--- src/rtl/neck_sample_sched.sv ---
// neck_sample_sched: per-sample sequencer for ADC -> Kalman -> diff -> judge.
// Makes the sample tick, chains stage enables, flags overrun and timeouts.
// Ports: clk; rst (sync, active-high); enable (run level); clear_err (pulse);
//   adc/filt/dif1/dif2/dif3/judge_done (finish pulses in);
//   en_adc/en_kalman/en_dif/en_judge (1-cycle start pulses out);
//   busy, judge_valid, sample_cnt[15:0], overrun, timeout_err, err_stage[2:0].
module neck_sample_sched #(
  parameter int SAMPLE_DIV = 1000,
  parameter int TIMEOUT    = 256,
  parameter int WARMUP     = 4
) (
  input  logic        clk,
  input  logic        rst,
  input  logic        enable,
  input  logic        clear_err,
  input  logic        adc_done,
  input  logic        filt_done,
  input  logic        dif1_done,
  input  logic        dif2_done,
  input  logic        dif3_done,
  input  logic        judge_done,
  output logic        en_adc,
  output logic        en_kalman,
  output logic        en_dif,
  output logic        en_judge,
  output logic        busy,
  output logic        judge_valid,
  output logic [15:0] sample_cnt,
  output logic        overrun,
  output logic        timeout_err,
  output logic [2:0]  err_stage
);

  localparam int DW = $clog2(SAMPLE_DIV);
  localparam int TW = $clog2(TIMEOUT);
  localparam int WW = $clog2(WARMUP + 2);

  typedef enum logic [2:0] {
    S_IDLE  = 3'd0,
    S_ADC   = 3'd1,
    S_FILT  = 3'd2,
    S_DIF   = 3'd3,
    S_JUDGE = 3'd4
  } state_t;

  state_t          r_state;
  state_t          w_next;
  logic [DW-1:0]   r_div;
  logic [TW-1:0]   r_tmo;
  logic [WW-1:0]   r_warm;
  logic            r_d1, r_d2, r_d3;
  logic            r_en_adc, r_en_kal, r_en_dif, r_en_jud;
  logic [15:0]     r_cnt;
  logic            r_ovr, r_tmo_err;
  logic [2:0]      r_err_stage;

  logic w_tick, w_tmo_last, w_dif_all, w_warm_ok;
  logic w_go_adc, w_go_kal, w_go_dif, w_go_jud;
  logic w_tmo_hit, w_sample_ok, w_warm_inc;

  assign w_tick     = enable && (r_div == DW'(SAMPLE_DIV - 1));
  assign w_tmo_last = (r_tmo == TW'(TIMEOUT - 1));
  assign w_warm_ok  = (r_warm >= WW'(WARMUP));
  // Latched finishes plus any arriving this very cycle.
  assign w_dif_all  = (r_d1 | dif1_done) & (r_d2 | dif2_done)
                    & (r_d3 | dif3_done);

  always_comb begin
    w_next      = r_state;
    w_go_adc    = 1'b0;
    w_go_kal    = 1'b0;
    w_go_dif    = 1'b0;
    w_go_jud    = 1'b0;
    w_tmo_hit   = 1'b0;
    w_sample_ok = 1'b0;
    w_warm_inc  = 1'b0;
    unique case (r_state)
      S_IDLE: begin
        if (w_tick) begin
          w_next   = S_ADC;
          w_go_adc = 1'b1;
        end
      end
      S_ADC: begin
        if (adc_done) begin
          w_next   = S_FILT;
          w_go_kal = 1'b1;
        end else if (w_tmo_last) begin
          w_next    = S_IDLE;
          w_tmo_hit = 1'b1;
        end
      end
      S_FILT: begin
        if (filt_done) begin
          w_next   = S_DIF;
          w_go_dif = 1'b1;
        end else if (w_tmo_last) begin
          w_next    = S_IDLE;
          w_tmo_hit = 1'b1;
        end
      end
      S_DIF: begin
        if (w_dif_all) begin
          w_sample_ok = 1'b1;
          if (w_warm_ok) begin
            w_next   = S_JUDGE;
            w_go_jud = 1'b1;
          end else begin
            w_next     = S_IDLE;
            w_warm_inc = 1'b1;
          end
        end else if (w_tmo_last) begin
          w_next    = S_IDLE;
          w_tmo_hit = 1'b1;
        end
      end
      S_JUDGE: begin
        if (judge_done) begin
          w_next = S_IDLE;
        end else if (w_tmo_last) begin
          w_next    = S_IDLE;
          w_tmo_hit = 1'b1;
        end
      end
      default: w_next = S_IDLE;
    endcase
  end

  always_ff @(posedge clk) begin
    if (rst) begin
      r_state     <= S_IDLE;
      r_div       <= '0;
      r_tmo       <= '0;
      r_warm      <= '0;
      r_d1        <= 1'b0;
      r_d2        <= 1'b0;
      r_d3        <= 1'b0;
      r_en_adc    <= 1'b0;
      r_en_kal    <= 1'b0;
      r_en_dif    <= 1'b0;
      r_en_jud    <= 1'b0;
      r_cnt       <= '0;
      r_ovr       <= 1'b0;
      r_tmo_err   <= 1'b0;
      r_err_stage <= '0;
    end else begin
      r_state  <= w_next;
      r_en_adc <= w_go_adc;
      r_en_kal <= w_go_kal;
      r_en_dif <= w_go_dif;
      r_en_jud <= w_go_jud;

      if (!enable || w_tick) r_div <= '0;
      else                   r_div <= r_div + 1'b1;

      // Restart the stage timer on every transition.
      if (w_next != r_state || r_state == S_IDLE) r_tmo <= '0;
      else                                        r_tmo <= r_tmo + 1'b1;

      if (w_go_dif) begin
        r_d1 <= 1'b0;
        r_d2 <= 1'b0;
        r_d3 <= 1'b0;
      end else if (r_state == S_DIF) begin
        r_d1 <= r_d1 | dif1_done;
        r_d2 <= r_d2 | dif2_done;
        r_d3 <= r_d3 | dif3_done;
      end

      if (w_sample_ok) r_cnt <= r_cnt + 16'd1;
      if (w_warm_inc && !w_warm_ok) r_warm <= r_warm + 1'b1;

      // A new error beats a coincident clear.
      if (w_tick && r_state != S_IDLE) r_ovr <= 1'b1;
      else if (clear_err)              r_ovr <= 1'b0;

      if (w_tmo_hit) begin
        r_tmo_err <= 1'b1;
        if (!r_tmo_err || clear_err) r_err_stage <= r_state;
      end else if (clear_err) begin
        r_tmo_err   <= 1'b0;
        r_err_stage <= '0;
      end
    end
  end

  assign en_adc      = r_en_adc;
  assign en_kalman   = r_en_kal;
  assign en_dif      = r_en_dif;
  assign en_judge    = r_en_jud;
  assign busy        = (r_state != S_IDLE);
  assign judge_valid = w_warm_ok;
  assign sample_cnt  = r_cnt;
  assign overrun     = r_ovr;
  assign timeout_err = r_tmo_err;
  assign err_stage   = r_err_stage;

endmodule

--- config.mk ---
export PLATFORM = ihp-sg13g2
export DESIGN_NAME = neck_sample_sched
export DESIGN_NICKNAME = d
export VERILOG_FILES = /design/src/rtl/neck_sample_sched.sv
export SDC_FILE = /design/constraint.sdc
export NUM_CORES = 1
export LEC_CHECK = 0
export ABC_CLOCK_PERIOD_IN_PS = 2700
export BUFFER_PORTS_ARGS = -buffer_cell sg13g2_buf_2
export CAP_MARGIN = 20
export CORE_MARGIN = 24
export CORE_UTILIZATION = 62
export DETAILED_ROUTE_END_ITERATION = 8
export PLACE_DENSITY = 0.87
export SYNTH_ARGS = -nofsm -noshare
export SYNTH_HDL_FRONTEND = slang
export SYNTH_SLANG_ARGS = --single-unit
--- constraint.sdc ---
create_clock -name clk -period 2.7 [get_ports clk]
set_clock_uncertainty 0.05 [all_clocks]
set_input_delay 0.27 -clock clk [delete_from_list [all_inputs] [get_ports clk]]
set_output_delay 0.27 -clock clk [all_outputs]
set_load 0.1 [all_outputs]
## Yosys cells after proc, flatten, opt, wreduce, memory -nomap -nowiden

Cells that the tools add are included.

| operators by class | value |
|---|---|
| add/sub/neg operators | 4 |
| multiply operators | 0 |
| div/mod/pow operators | 0 |
| magnitude comparators | 1 |
| eq/ne operators | 8 |
| shifts and indexed selects | 0 |
| mux-type cells | 30 |
| bitwise gates (word level) | 9 |
| reduce and logical (&&, ||, !) cells | 20 |

Operators by type and width:

| kind | count |
|---|---|
| $mux 3 | 10 |
| $mux 1 | 18 |
| $add 16x1->16 const B | 1 |
| $pmux 3 s5 | 1 |
| $add 10x1->10 const B | 1 |
| $eq 10x10->1 const B | 1 |
| $reduce_or 2->1 | 5 |
| $add 8x1->8 const B | 1 |
| $eq 8x8->1 const B | 1 |
| $eq 3x2->1 const B | 2 |
| $not 1->1 | 4 |
| $pmux 1 s4 | 1 |
| $reduce_bool 2->1 | 2 |
| $add 3x1->3 const B | 1 |
| $eq 3x1->1 const B | 1 |
| $eq 3x3->1 const B | 1 |
| $ge 3x3->1 const B | 1 |
| $logic_and 1x1->1 | 3 |
| $logic_not 1->1 | 3 |
| $logic_not 3->1 | 1 |
| $logic_or 1x1->1 | 3 |
| $ne 3x3->1 | 1 |
| $or 1x1->1 | 3 |
| $reduce_bool 3->1 | 1 |
| other kinds (4) | 5 |

| word-level totals | value |
|---|---|
| flip-flop bits (word level) | 52 |
| latch bits | 0 |
| bits in writable memories | 0 |
| memory bits (read-only) | 0 |
| bits of input ports | 10 |
| memories kept | 0 |

## Longest topological paths before layout

Gate-level depths: netlist of the first run.

| logic depth | value |
|---|---|
| depth in word-level cells | 8 |
| gate-level depth with buffers | 7 |
| gate-level depth less buffers | 5 |

## Worst setup path before layout of the first run

No wires, ideal clock.

| timing path | value |
|---|---|
| path kind | register to register |
| from | reg r_cnt[0], in the netlist sample_cnt[0] |
| to | reg r_cnt[15], in the netlist sample_cnt[15] |
| setup time | 0.126 ns |
| arrival | 1.353 ns |
| required time | 2.524 ns |
| path slack | 1.171 ns |
| stages on the path, launching flop included | 6 |
| buffers on the path | 0 |
| cells stage by stage | dfrbpq_1 nand3_1 nor3_1 nand4_1 or3_1 a21oi_1 |

| between the ends | value |
|---|---|
| longest elaborated chain between the ends | 1 |

Ends and longest elaborated chain:

| item | line | text |
|---|---|---|
| start, declared | 53 | `logic [15:0] r_cnt;` |
| start signal, assigned | 170 | `if (w_sample_ok) r_cnt <= r_cnt + 16'd1;` |
| $add 16x1->16 | 170 |  |

Every way passes these cells.
A chain may end at the register's enable or synchronous reset.

## Worst setup path in the final report of the first run

| timing path | value |
|---|---|
| from | reg r_state[0] |
| to | reg r_cnt[15], in the netlist sample_cnt[15] |

| between the ends | value |
|---|---|
| longest elaborated chain between the ends | 2 |

Ends and longest elaborated chain:

| item | line | text |
|---|---|---|
| start, declared | 46 | `state_t r_state;` |
| start signal, assigned | 147 | `r_state <= w_next;` |
| $eq 3x2->1 | 77 | `unique case (r_state)` |
| $mux 1 | 77 |  |

Every way passes these cells.

==> results of run 1 <==
==> logic make-up (layout without fill, tap and decap cells) <==
family	Yosys count	count (layout)	share of synthesized area, %
buffers and inverters	20	68	2.86
DFF	52	52	53.4
AOI/OAI and AO/OA	35	35	7.49
other	1	52	0.152
xor gates and xnor gates	31	31	9.44
and+or+nand+nor	141	141	26.6
==> worst max-delay path: stages, from the launching register on <==
cell and delay [ns]:
dfrbpq_1 0.27, nand3b_1 0.19, nor4_2 0.29, nand4_1 0.36
or3_1 0.22, a21oi_1 0.07
==> state kept, by name, summed over array words and instances, names as in the netlist <==
signal	cells
en_adc	1
r_d1	1
en_dif	1
en_kalman	1
timeout_err	1
r_state	3
err_stage	3
r_tmo	8
sample_cnt	16
en_judge	1
r_d2	1
overrun	1
r_warm	3
r_d3	1
r_div	10
==> routing by layer <==
| layer | share of wire (%) | wire, um | vias to the layer above |
|---|---|---|---|
| Metal4 | 2.6 | 202 | 0 |
| Metal2 | 57 | 4450 | 937 |
| Metal1 | - | - | 1147 |
| Metal3 | 40 | 3150 | 47 |
| Metal5 | 0 | 0 | - |
==> cell type report <==
type                       instances  share of cell area [%]
tie                               52                    6.74
sequential                        52                    45.5
inverter                          10                   0.972
clock inverter                     4                   0.389
timing repair buffer              45                    7.00
multi-input combinational        207                    37.1
clock buffer                       9                    2.33
==> power groups by stage <==
stage / registers, mW / clock network (mW) / logic (mW)
after global placement: 1.05 / 0 / 0.0260
after detailed placement: 1.05 / 0 / 0.0262
after global routing: 1.04 / 0.322 / 0.0320
after floorplan: 1.05 / 0 / 0.0173
after CTS: 1.04 / 0.294 / 0.0263
final: 1.04 / 0.284 / 0.0281
==> cells in the mapped netlist, types with 2 or more instances <==
library cell	n	area, um^2
a21o_1	5	63.5
a21oi_1	10	90.7
a221oi_1	2	29.0
a22oi_1	6	65.1
and2_1	13	118
and4_1	3	43.5
buf_1	8	58.1
dfrbpq_1	52	2550
inv_1	10	54.4
nand2_1	14	102
nand2b_1	8	72.6
nand3_1	18	163
nand3b_1	2	25.4
nand4_1	10	109
nor2_1	40	290
nor2b_1	6	54.4
nor3_1	14	127
nor4_1	4	43.5
o21ai_1	12	109
or2_1	2	18.1
or3_1	3	38.1
or4_1	2	29.0
xnor2_1	10	145
xor2_1	21	305
==> path summary, 6_finish.rpt <==
| path | endpoint | slack, ns | depth (start not counted) |
|---|---|---|---|
| hold / removal | r_d2 | 0.16 | 2 |
| setup / recovery | sample_cnt[15] | 1.12 | 5 |
| setup reg to reg | sample_cnt[15] | 1.12 | 5 |
| hold reg to reg | err_stage[0] | 0.25 | 2 |
==> stage by stage <==
stage	instance area, um^2	hold slack (ns)	power (mW)	instances	setup slack (ns)
2_1_floorplan	5140	0.232	1.07	331	1.17
3_3_place_gp	5450	0.233	1.08	366	1.22
3_5_place_dp	5450	0.238	1.08	366	1.17
4_1_cts	5600	0.147	1.36	379	1.15
5_1_grt	5600	0.134	1.39	379	0.967
6_report	5600	0.157	1.35	379	1.12
==> flow_metrics.tcl, run 1 <==
set metrics [dict create \
    status "finished, final reports clean" \
    cts_resized 0 \
    tns_ns 0 \
    final_util_pct 77.1 \
    grt_max_degree 9 \
    finalCritPeriodShare_pct 58.3 \
    final.fill_count 326 \
    p_int_mw 1.17 \
    critPathMaxFanout 8 \
    ant_nets 0 \
    area_growth_pct 17.5 \
    peakVddDrop_v 0.00227 \
    multi_input_area_um2 2080 \
    p_per_area_nw_per_um2 241 \
    synthFlopType "dfrbpq_1" \
    taps 0 \
    cts.sinks 52 \
    arrival_ns 1.63 \
    synth_cell_types 29 \
    dieArea_um2 18400 \
    p_comb_share_pct 2.1 \
    cts_setup_buffers 0 \
    portBuffers 36 \
    hold_viol_final 0 \
    viasPerCell 5.62 \
    cts.clk_slew.worst_paths_ns 0.05 \
    grt_pass1_wl_um 12800 \
    die_w_um 136 \
    syn_inst 280 \
    hp-start "rst" \
    fp.coreArea_um2 7260 \
    ctsLongestPathBuffers 2 \
    clkLatencyLatePin_ns 0.23 \
    antenna_found_initial 0 \
    remaining_drc_errors 0 \
    end_kind "flip-flop" \
    row_count 22 \
    dieHeight_um 136 \
    cts-root-buf "buf_4" \
    nNetsFinal 387 \
    ys_seq_elements 52 \
    wl_per_cell_um 20.6 \
    criticalPathCategory "reg -> reg" \
    drt_pass1_iterations 4 \
    final_cell_mix "dfrbpq_1, tiehi, nor2_1" \
    grt_use_metal3_pct 8.78 \
    dp_hpwl_um 6150 \
    power_frac_seq_pct 76.9 \
    vias 2131 \
    rr_startpoint "r_state[0]" \
    drv_fanout 0 \
    switchingPower_mw 0.178 \
    use_metal2_pct 16.1 \
    maxSlewViolCount 0 \
    hold_path_class "in -> reg" \
    worstPathRequired_ns 2.75 \
    p_sw_share_pct 13.2 \
    grt.busiest_layer "Metal2" \
    synthesis.area_um2 4770 \
    regArea_um2 2550 \
    rsz0062_at_grt "no" \
    finalSetupViolCount 0 \
    clockPowerShare_pct 21.0 \
    grt_pass1_vias 2193 \
    worst_slew_pin_slew_ns 0.382 \
    cts_buffers 9 \
    avgSynthCellArea_um2 17.0 \
    worst_setup_path_start_kind "flip-flop" \
    use_metal4_pct 0.356 \
    yosys_warnings 1 \
    critPathLaunch "r_state[0]" \
    finalCriticalPeriod_ns 1.58 \
    routabilityCongestion 0.492 \
    maxSlewHeadroom_pct 84.8 \
    ys_seq_area_share_pct 53.4 \
    ctsHtreeMaxLevel 3 \
    drt-initial-drc-count 210 \
    track_usage_pct 6.07 \
    cap_violations 0 \
    routed_wl_um 7800 \
    grt-ovfl-total 0 \
    hold_buffers 0 \
    num_antenna_cells 0 \
    io_pins 37 \
    max_freq_mhz 635 \
    power_leakage_nw 127 \
    cts_tree "done" \
    drive_gt1_share_pct 12.1 \
    start_util_pct 65.6 \
]
No activity file was read; power rests on OpenSTA's default activity.
==> inputs of run 2 (changes only) <==
- ABC_AREA: default -> 1
- ABC_CLOCK_PERIOD_IN_PS: 2700 -> 1300
- CORE_UTILIZATION: 62 -> 51
- PLACE_DENSITY: 0.87 -> 0.78
- clock period: 2.7 -> 1.3 ns (I/O delays scaled with it)
==> run 2 against run 1 <==
The flow now finishes with violations (setup timing). Largest power group unchanged. Largest cell class unchanged. Combinational power rose by 150%. Register-to-register slack got worse by 1.2 ns. Hold slack lost 0.13 ns. Die area grew 6.3%. Critical path depth increased by 7. Maximum frequency rose by 11%. Power rose by 110%. Synthesized cell count is 5.7% lower.
==> flow_metrics.tcl, run 2 <==
set metrics [dict create \
    max_freq_mhz 706 \
    dp_slack_ns -0.0936 \
    cts_buffers 9 \
    final_cell_mix "buf_1, tiehi, dfrbpq_1" \
    peakVddDrop_v 0.00450 \
    portBuffers 36 \
    cpMaxStageDelayCell "dfrbpq_2" \
    grt_max_degree 9 \
    path_common_cell "nand2_2" \
    ys_seq_area_share_pct 59.2 \
    viasPerCell 4.81 \
    grt_pass1_vias 2224 \
    worst-path-buf-inv 2 \
    rsz0062_at_grt "yes" \
    grt_pass1_wl_um 12800 \
    cts_tree "done" \
    finalCriticalPeriod_ns 1.42 \
    power_leakage_nw 148 \
    wl_per_cell_um 18.2 \
    antenna_found_initial 0 \
    worstPathRequired_ns 1.36 \
    avgSynthCellArea_um2 16.3 \
    slowest_delay_ns 0.20 \
    critPathLaunch "r_tmo[0]" \
    ctsHtreeMaxLevel 3 \
    routabilityCongestion 0.513 \
    io_pins 37 \
    yosys-mux-area-fraction_pct 0 \
    maxSlewViolCount 0 \
    rr_startpoint "r_tmo[0]" \
    arrival_ns 1.47 \
    multi_input_area_um2 1740 \
    cts-root-buf "buf_4" \
    ant_nets 0 \
    min_path_cells 2 \
    final.fill_count 360 \
    cts.sinks 52 \
    synthesis.area_um2 4300 \
    path_cells "nand3_1 > nand2b_2 > nor2_2 > nand2_2 > nor2_2 > nand2_2 > inv_2 > buf_2 > nand2_2 > o21ai_1 > nand3_1 > a21oi_1" \
    p_total_mw 2.87 \
    vias 2193 \
    num_antenna_cells 0 \
    taps 0 \
    dieArea_um2 19600 \
    ys_seq_elements 52 \
    remaining_drc_errors 0 \
    yosys.area_share.xor_xnor_pct 2.36 \
    r2r_end "err_stage[2]" \
    dieHeight_um 140 \
    regArea_um2 2570 \
    fp.coreArea_um2 7970 \
    routed_wl_um 8290 \
    drt-initial-drc-count 158 \
    synth_comb_area_leader "simple AND/OR/NAND/NOR gates" \
    synth_cell_types 24 \
    synth_simple_gate_area_share_pct 29.1 \
    end_kind "flip-flop" \
    ys_top_cells_by_area "dfrbpq_1, nor2_1, nor3_1, nand2_1, inv_1" \
    start_util_pct 54.0 \
    critPathMaxFanout 4 \
    nNetsFinal 461 \
    cts.clk_slew.worst_paths_ns 0.05 \
    hold_path_class "in -> reg" \
    synthFlopType "dfrbpq_1" \
    critPathTopFamily "simple AND/OR/NAND/NOR gates" \
    die_w_um 140 \
    dp_hpwl_um 6070 \
    clkLatencyLatePin_ns 0.23 \
    synth_common_cells "dfrbpq_1, nor2_1, nor3_1, nand2_1, inv_1" \
    r2r_slack_ns -0.12 \
    drive_gt1_share_pct 26.1 \
    row_count 23 \
    status "finished, violations left" \
    ctsLongestPathBuffers 2 \
    crit_end "err_stage[2]" \
    drv_fanout 0 \
    yosysMostFrequentCell "dfrbpq_1" \
    criticalPathCategory "reg -> reg" \
    track_usage_pct 5.74 \
    synth_top_area_share_pct 59.2 \
    p_per_area_nw_per_um2 470 \
    worst_slew_pin_slew_ns 0.235 \
    maxSlewHeadroom_pct 90.6 \
    synth-compound-area-share_pct 4.22 \
    worst_setup_path_start_kind "flip-flop" \
    cap_violations 0 \
    grt-ovfl-total 0 \
    ff2ff_path_depth 12 \
    yosys_warnings 1 \
    worst_slack_ns -0.116 \
    yosys.area.top_type "dfrbpq_1" \
    area_growth_pct 41.8 \
    critical_path_cell_count 12 \
    finalCritPeriodShare_pct 109 \
    drt_pass1_iterations 4 \
    violations "setup timing" \
    syn_inst 264 \
    hold_viol_final 0 \
    final_common_cell "buf_1" \
    finalSetupViolCount 16 \
    largest_reg_flops 16 \
]
-- run 2: cell count changes after synthesis, sizes merged, moves of 7 or more --
cell / before / now
o21ai: 12 / 5
and2: 13 / 1
xor2: 21 / 3
nor3: 14 / 40
nand3: 18 / 7
nor2: 40 / 47
nand2: 14 / 31
inv: 10 / 31
-- run 2: per-stage QoR --
stage	util [%]	instance area [um^2]	std cells	setup TNS [ns]	hold WS, ns
after detailed placement	68.7	5480	400	-0.877	0.208
after CTS	74.1	5900	445	-0.830	0.0144
after global placement	68.7	5480	400	-0.0722	0.206
final	76.6	6100	456	-1.22	0.0253
after floorplan	-	4780	315	-1.11	0.191
after global routing	76.6	6100	456	-3.32	0.00506
-- run 2: how the worst min path moves through the flow --
stage / slack [ns] / start / end
global route: 0.005 / rst / r_state[2]
floorplan: 0.19 / adc_done / en_kalman
finish: 0.03 / rst / r_state[2]
CTS: 0.01 / rst / r_state[2]
global placement: 0.21 / r_div[0] / r_div[0]
detailed placement: 0.21 / r_div[0] / r_div[0]
-- run 2: cell families (layout without fill, tap and decap cells) --
group                     Yosys count  after routing
and+or+nand+nor                   148            148
other                               1             52
xor gates and xnor gates            7              7
DFF                                52             52
AOI/OAI and AO/OA                  20             20
buffers and inverters              36            177
-- run 2: area by class of cell --
cell class              instances  area share, %
clock buffers                  12           2.50
clock inverters                 4          0.357
inverters                      31           3.09
multi-input cells             175           28.5
flip-flops and latches         52           42.0
tie cells                      52           6.18
repair buffers                130           17.3
-- run 2: power by group --
part | internal (mW) | switching [mW] | total [mW]
logic | 0.0219 | 0.0480 | 0.0699
registers | 2.16 | 0.00104 | 2.16
clock network | 0.290 | 0.345 | 0.636
total | 2.47 | 0.394 | 2.87
-- run 2: what timing repair did --
action                                  CTS  global route
hold buffers                              0             0
endpoints found under the setup margin   17            30
gates resized for setup                   9            30
pin swaps                                12            17
setup buffers                            30            17
-- run 2: routing by layer --
metal | up-vias | wire (um) | GRT usage [%]
Metal2 | 937 | 4420 | 14.2
Metal3 | 39 | 3660 | 9.33
Metal4 | 0 | 204 | 0
Metal1 | 1217 | - | -
Metal5 | - | 0 | 0
==> inputs of run 3 (changes only) <==
- RECOVER_POWER: default -> 25
==> run 3 against run 2 <==
Cell area shrank 0.39%. Utilization shrank 0.30 points. Non-clock buffer count is the same. Largest cell class unchanged. Sequential share of layout area grew 0.16 points. Critical path depth is the same. Wire length shrank 0.13%. Flip-flop and latch count is the same. The flow still finishes with violations (setup timing).
==> flow_metrics.tcl, run 3 (synthesis gave the netlist of run 2 again) <==
set metrics [dict create \
    p_per_area_nw_per_um2 471 \
    drv_fanout 0 \
    ant_nets 0 \
    criticalPathCategory "reg -> reg" \
    cts.clk_slew.worst_paths_ns 0.05 \
    area_growth_pct 41.2 \
    remaining_drc_errors 0 \
    num_antenna_cells 0 \
    p_total_mw 2.86 \
    portBuffers 36 \
    dieHeight_um 140 \
    dieArea_um2 19600 \
    drive_gt1_share_pct 23.2 \
    viasPerCell 4.80 \
    worst_slew_pin_slew_ns 0.437 \
    final_util_pct 76.3 \
    dp_cells 400 \
    grt_pass1_vias 2224 \
    finalCriticalPeriod_ns 1.41 \
    critPathMaxFanout 4 \
    instances_no_fill 456 \
    taps 0 \
    rsz0062_at_grt "yes" \
    row_count 23 \
    die_w_um 140 \
    worst_setup_path_start_kind "flip-flop" \
    cts_tree "done" \
    worst_slack_ns -0.111 \
    cap_violations 0 \
    power_leakage_nw 147 \
    wl_per_cell_um 18.1 \
    cts.sinks 52 \
    hold_path_class "in -> reg" \
    antenna_found_initial 0 \
    clkLatencyLatePin_ns 0.23 \
    grt_use_metal3_pct 9.33 \
    maxSlewViolCount 0 \
    dpl_cell_area_um2 5480 \
    maxSlewHeadroom_pct 82.6 \
    routabilityCongestion 0.513 \
    finalSetupViolCount 16 \
    start_util_pct 54.0 \
    violations "setup timing" \
    drt_pass1_iterations 4 \
    status "finished, violations left" \
    largest_reg_flops 16 \
    grt_max_degree 9 \
    cts_buffers 9 \
    end_kind "flip-flop" \
    grt.busiest_layer "Metal2" \
    hold_buffers 0 \
    cts-root-buf "buf_4" \
    final_cell_mix "buf_1, tiehi, dfrbpq_1" \
    worstPathRequired_ns 1.36 \
    max_freq_mhz 709 \
    drt-initial-drc-count 187 \
    grt-ovfl-total 0 \
    fp.coreArea_um2 7970 \
    final_common_cell "buf_1" \
    use_metal2_pct 14.2 \
    nNetsFinal 461 \
    arrival_ns 1.47 \
    io_pins 37 \
    finalCritPeriodShare_pct 109 \
    vias 2187 \
    ctsHtreeMaxLevel 3 \
    track_usage_pct 5.74 \
    dp_hpwl_um 6070 \
    design_area_um2 6080 \
    routed_wl_um 8270 \
    peakVddDrop_v 0.00450 \
    grt_pass1_wl_um 12800 \
    use_metal4_pct 0 \
    ctsLongestPathBuffers 2 \
    hold_viol_final 0 \
]
-- run 3: what timing repair did --
item,CTS,global route
endpoints found under the setup margin,17,30
setup buffers,30,17
resized for setup,9,30
pin swaps,12,17
-- run 3: per-layer routing --
metal	wire length, um	up-vias	share of wire (%)
Metal1	-	1217	-
Metal2	4410	932	53
Metal3	3660	38	44
Metal5	0	-	0
Metal4	202	0	2.4
-- run 3: worst paths after layout --
path | from | to | slack, ns | cells after the start
max | r_tmo[0] | err_stage[2] | -0.11 | 12
min reg2reg | err_stage[2] | err_stage[2] | 0.26 | 2
max reg2reg | r_tmo[0] | err_stage[2] | -0.11 | 12
min | rst | r_state[2] | 0.03 | 2
-- run 3: power breakdown --
part           switching [mW]  total (mW)  internal, mW
clock                   0.345       0.635         0.290
sequential            0.00104        2.16          2.16
combinational          0.0481      0.0700        0.0219
-- run 3: critical path: stages (launching register included) --
cell and delay, ns:
dfrbpq_2 0.20, nand3_1 0.11, nand2b_2 0.14, nor2_2 0.07, nand2_2 0.06, nor2_2 0.06
nand2_2 0.08, inv_2 0.04, buf_2 0.08, nand2_2 0.05, o21ai_1 0.16, nand3_1 0.11
a21oi_1 0.08
-- run 3: final cells by class --
type | instances | area, um^2
multi-input combinational | 175 | 1740
clock inverter | 4 | 21.8
inverter | 31 | 189
fill | 367 | 1890
timing repair buffer | 130 | 1030
tie | 52 | 377
clock buffer | 12 | 152
sequential | 52 | 2570
-- run 3: stage by stage --
stage	hold slack [ns]	setup slack, ns	setup TNS, ns
after floorplan	0.191	-0.251	-1.11
after global placement	0.206	-0.0227	-0.0722
after detailed placement	0.208	-0.0936	-0.877
after CTS	0.0144	-0.0972	-0.830
after global routing	0.00506	-0.226	-3.32
final	0.0254	-0.111	-1.20
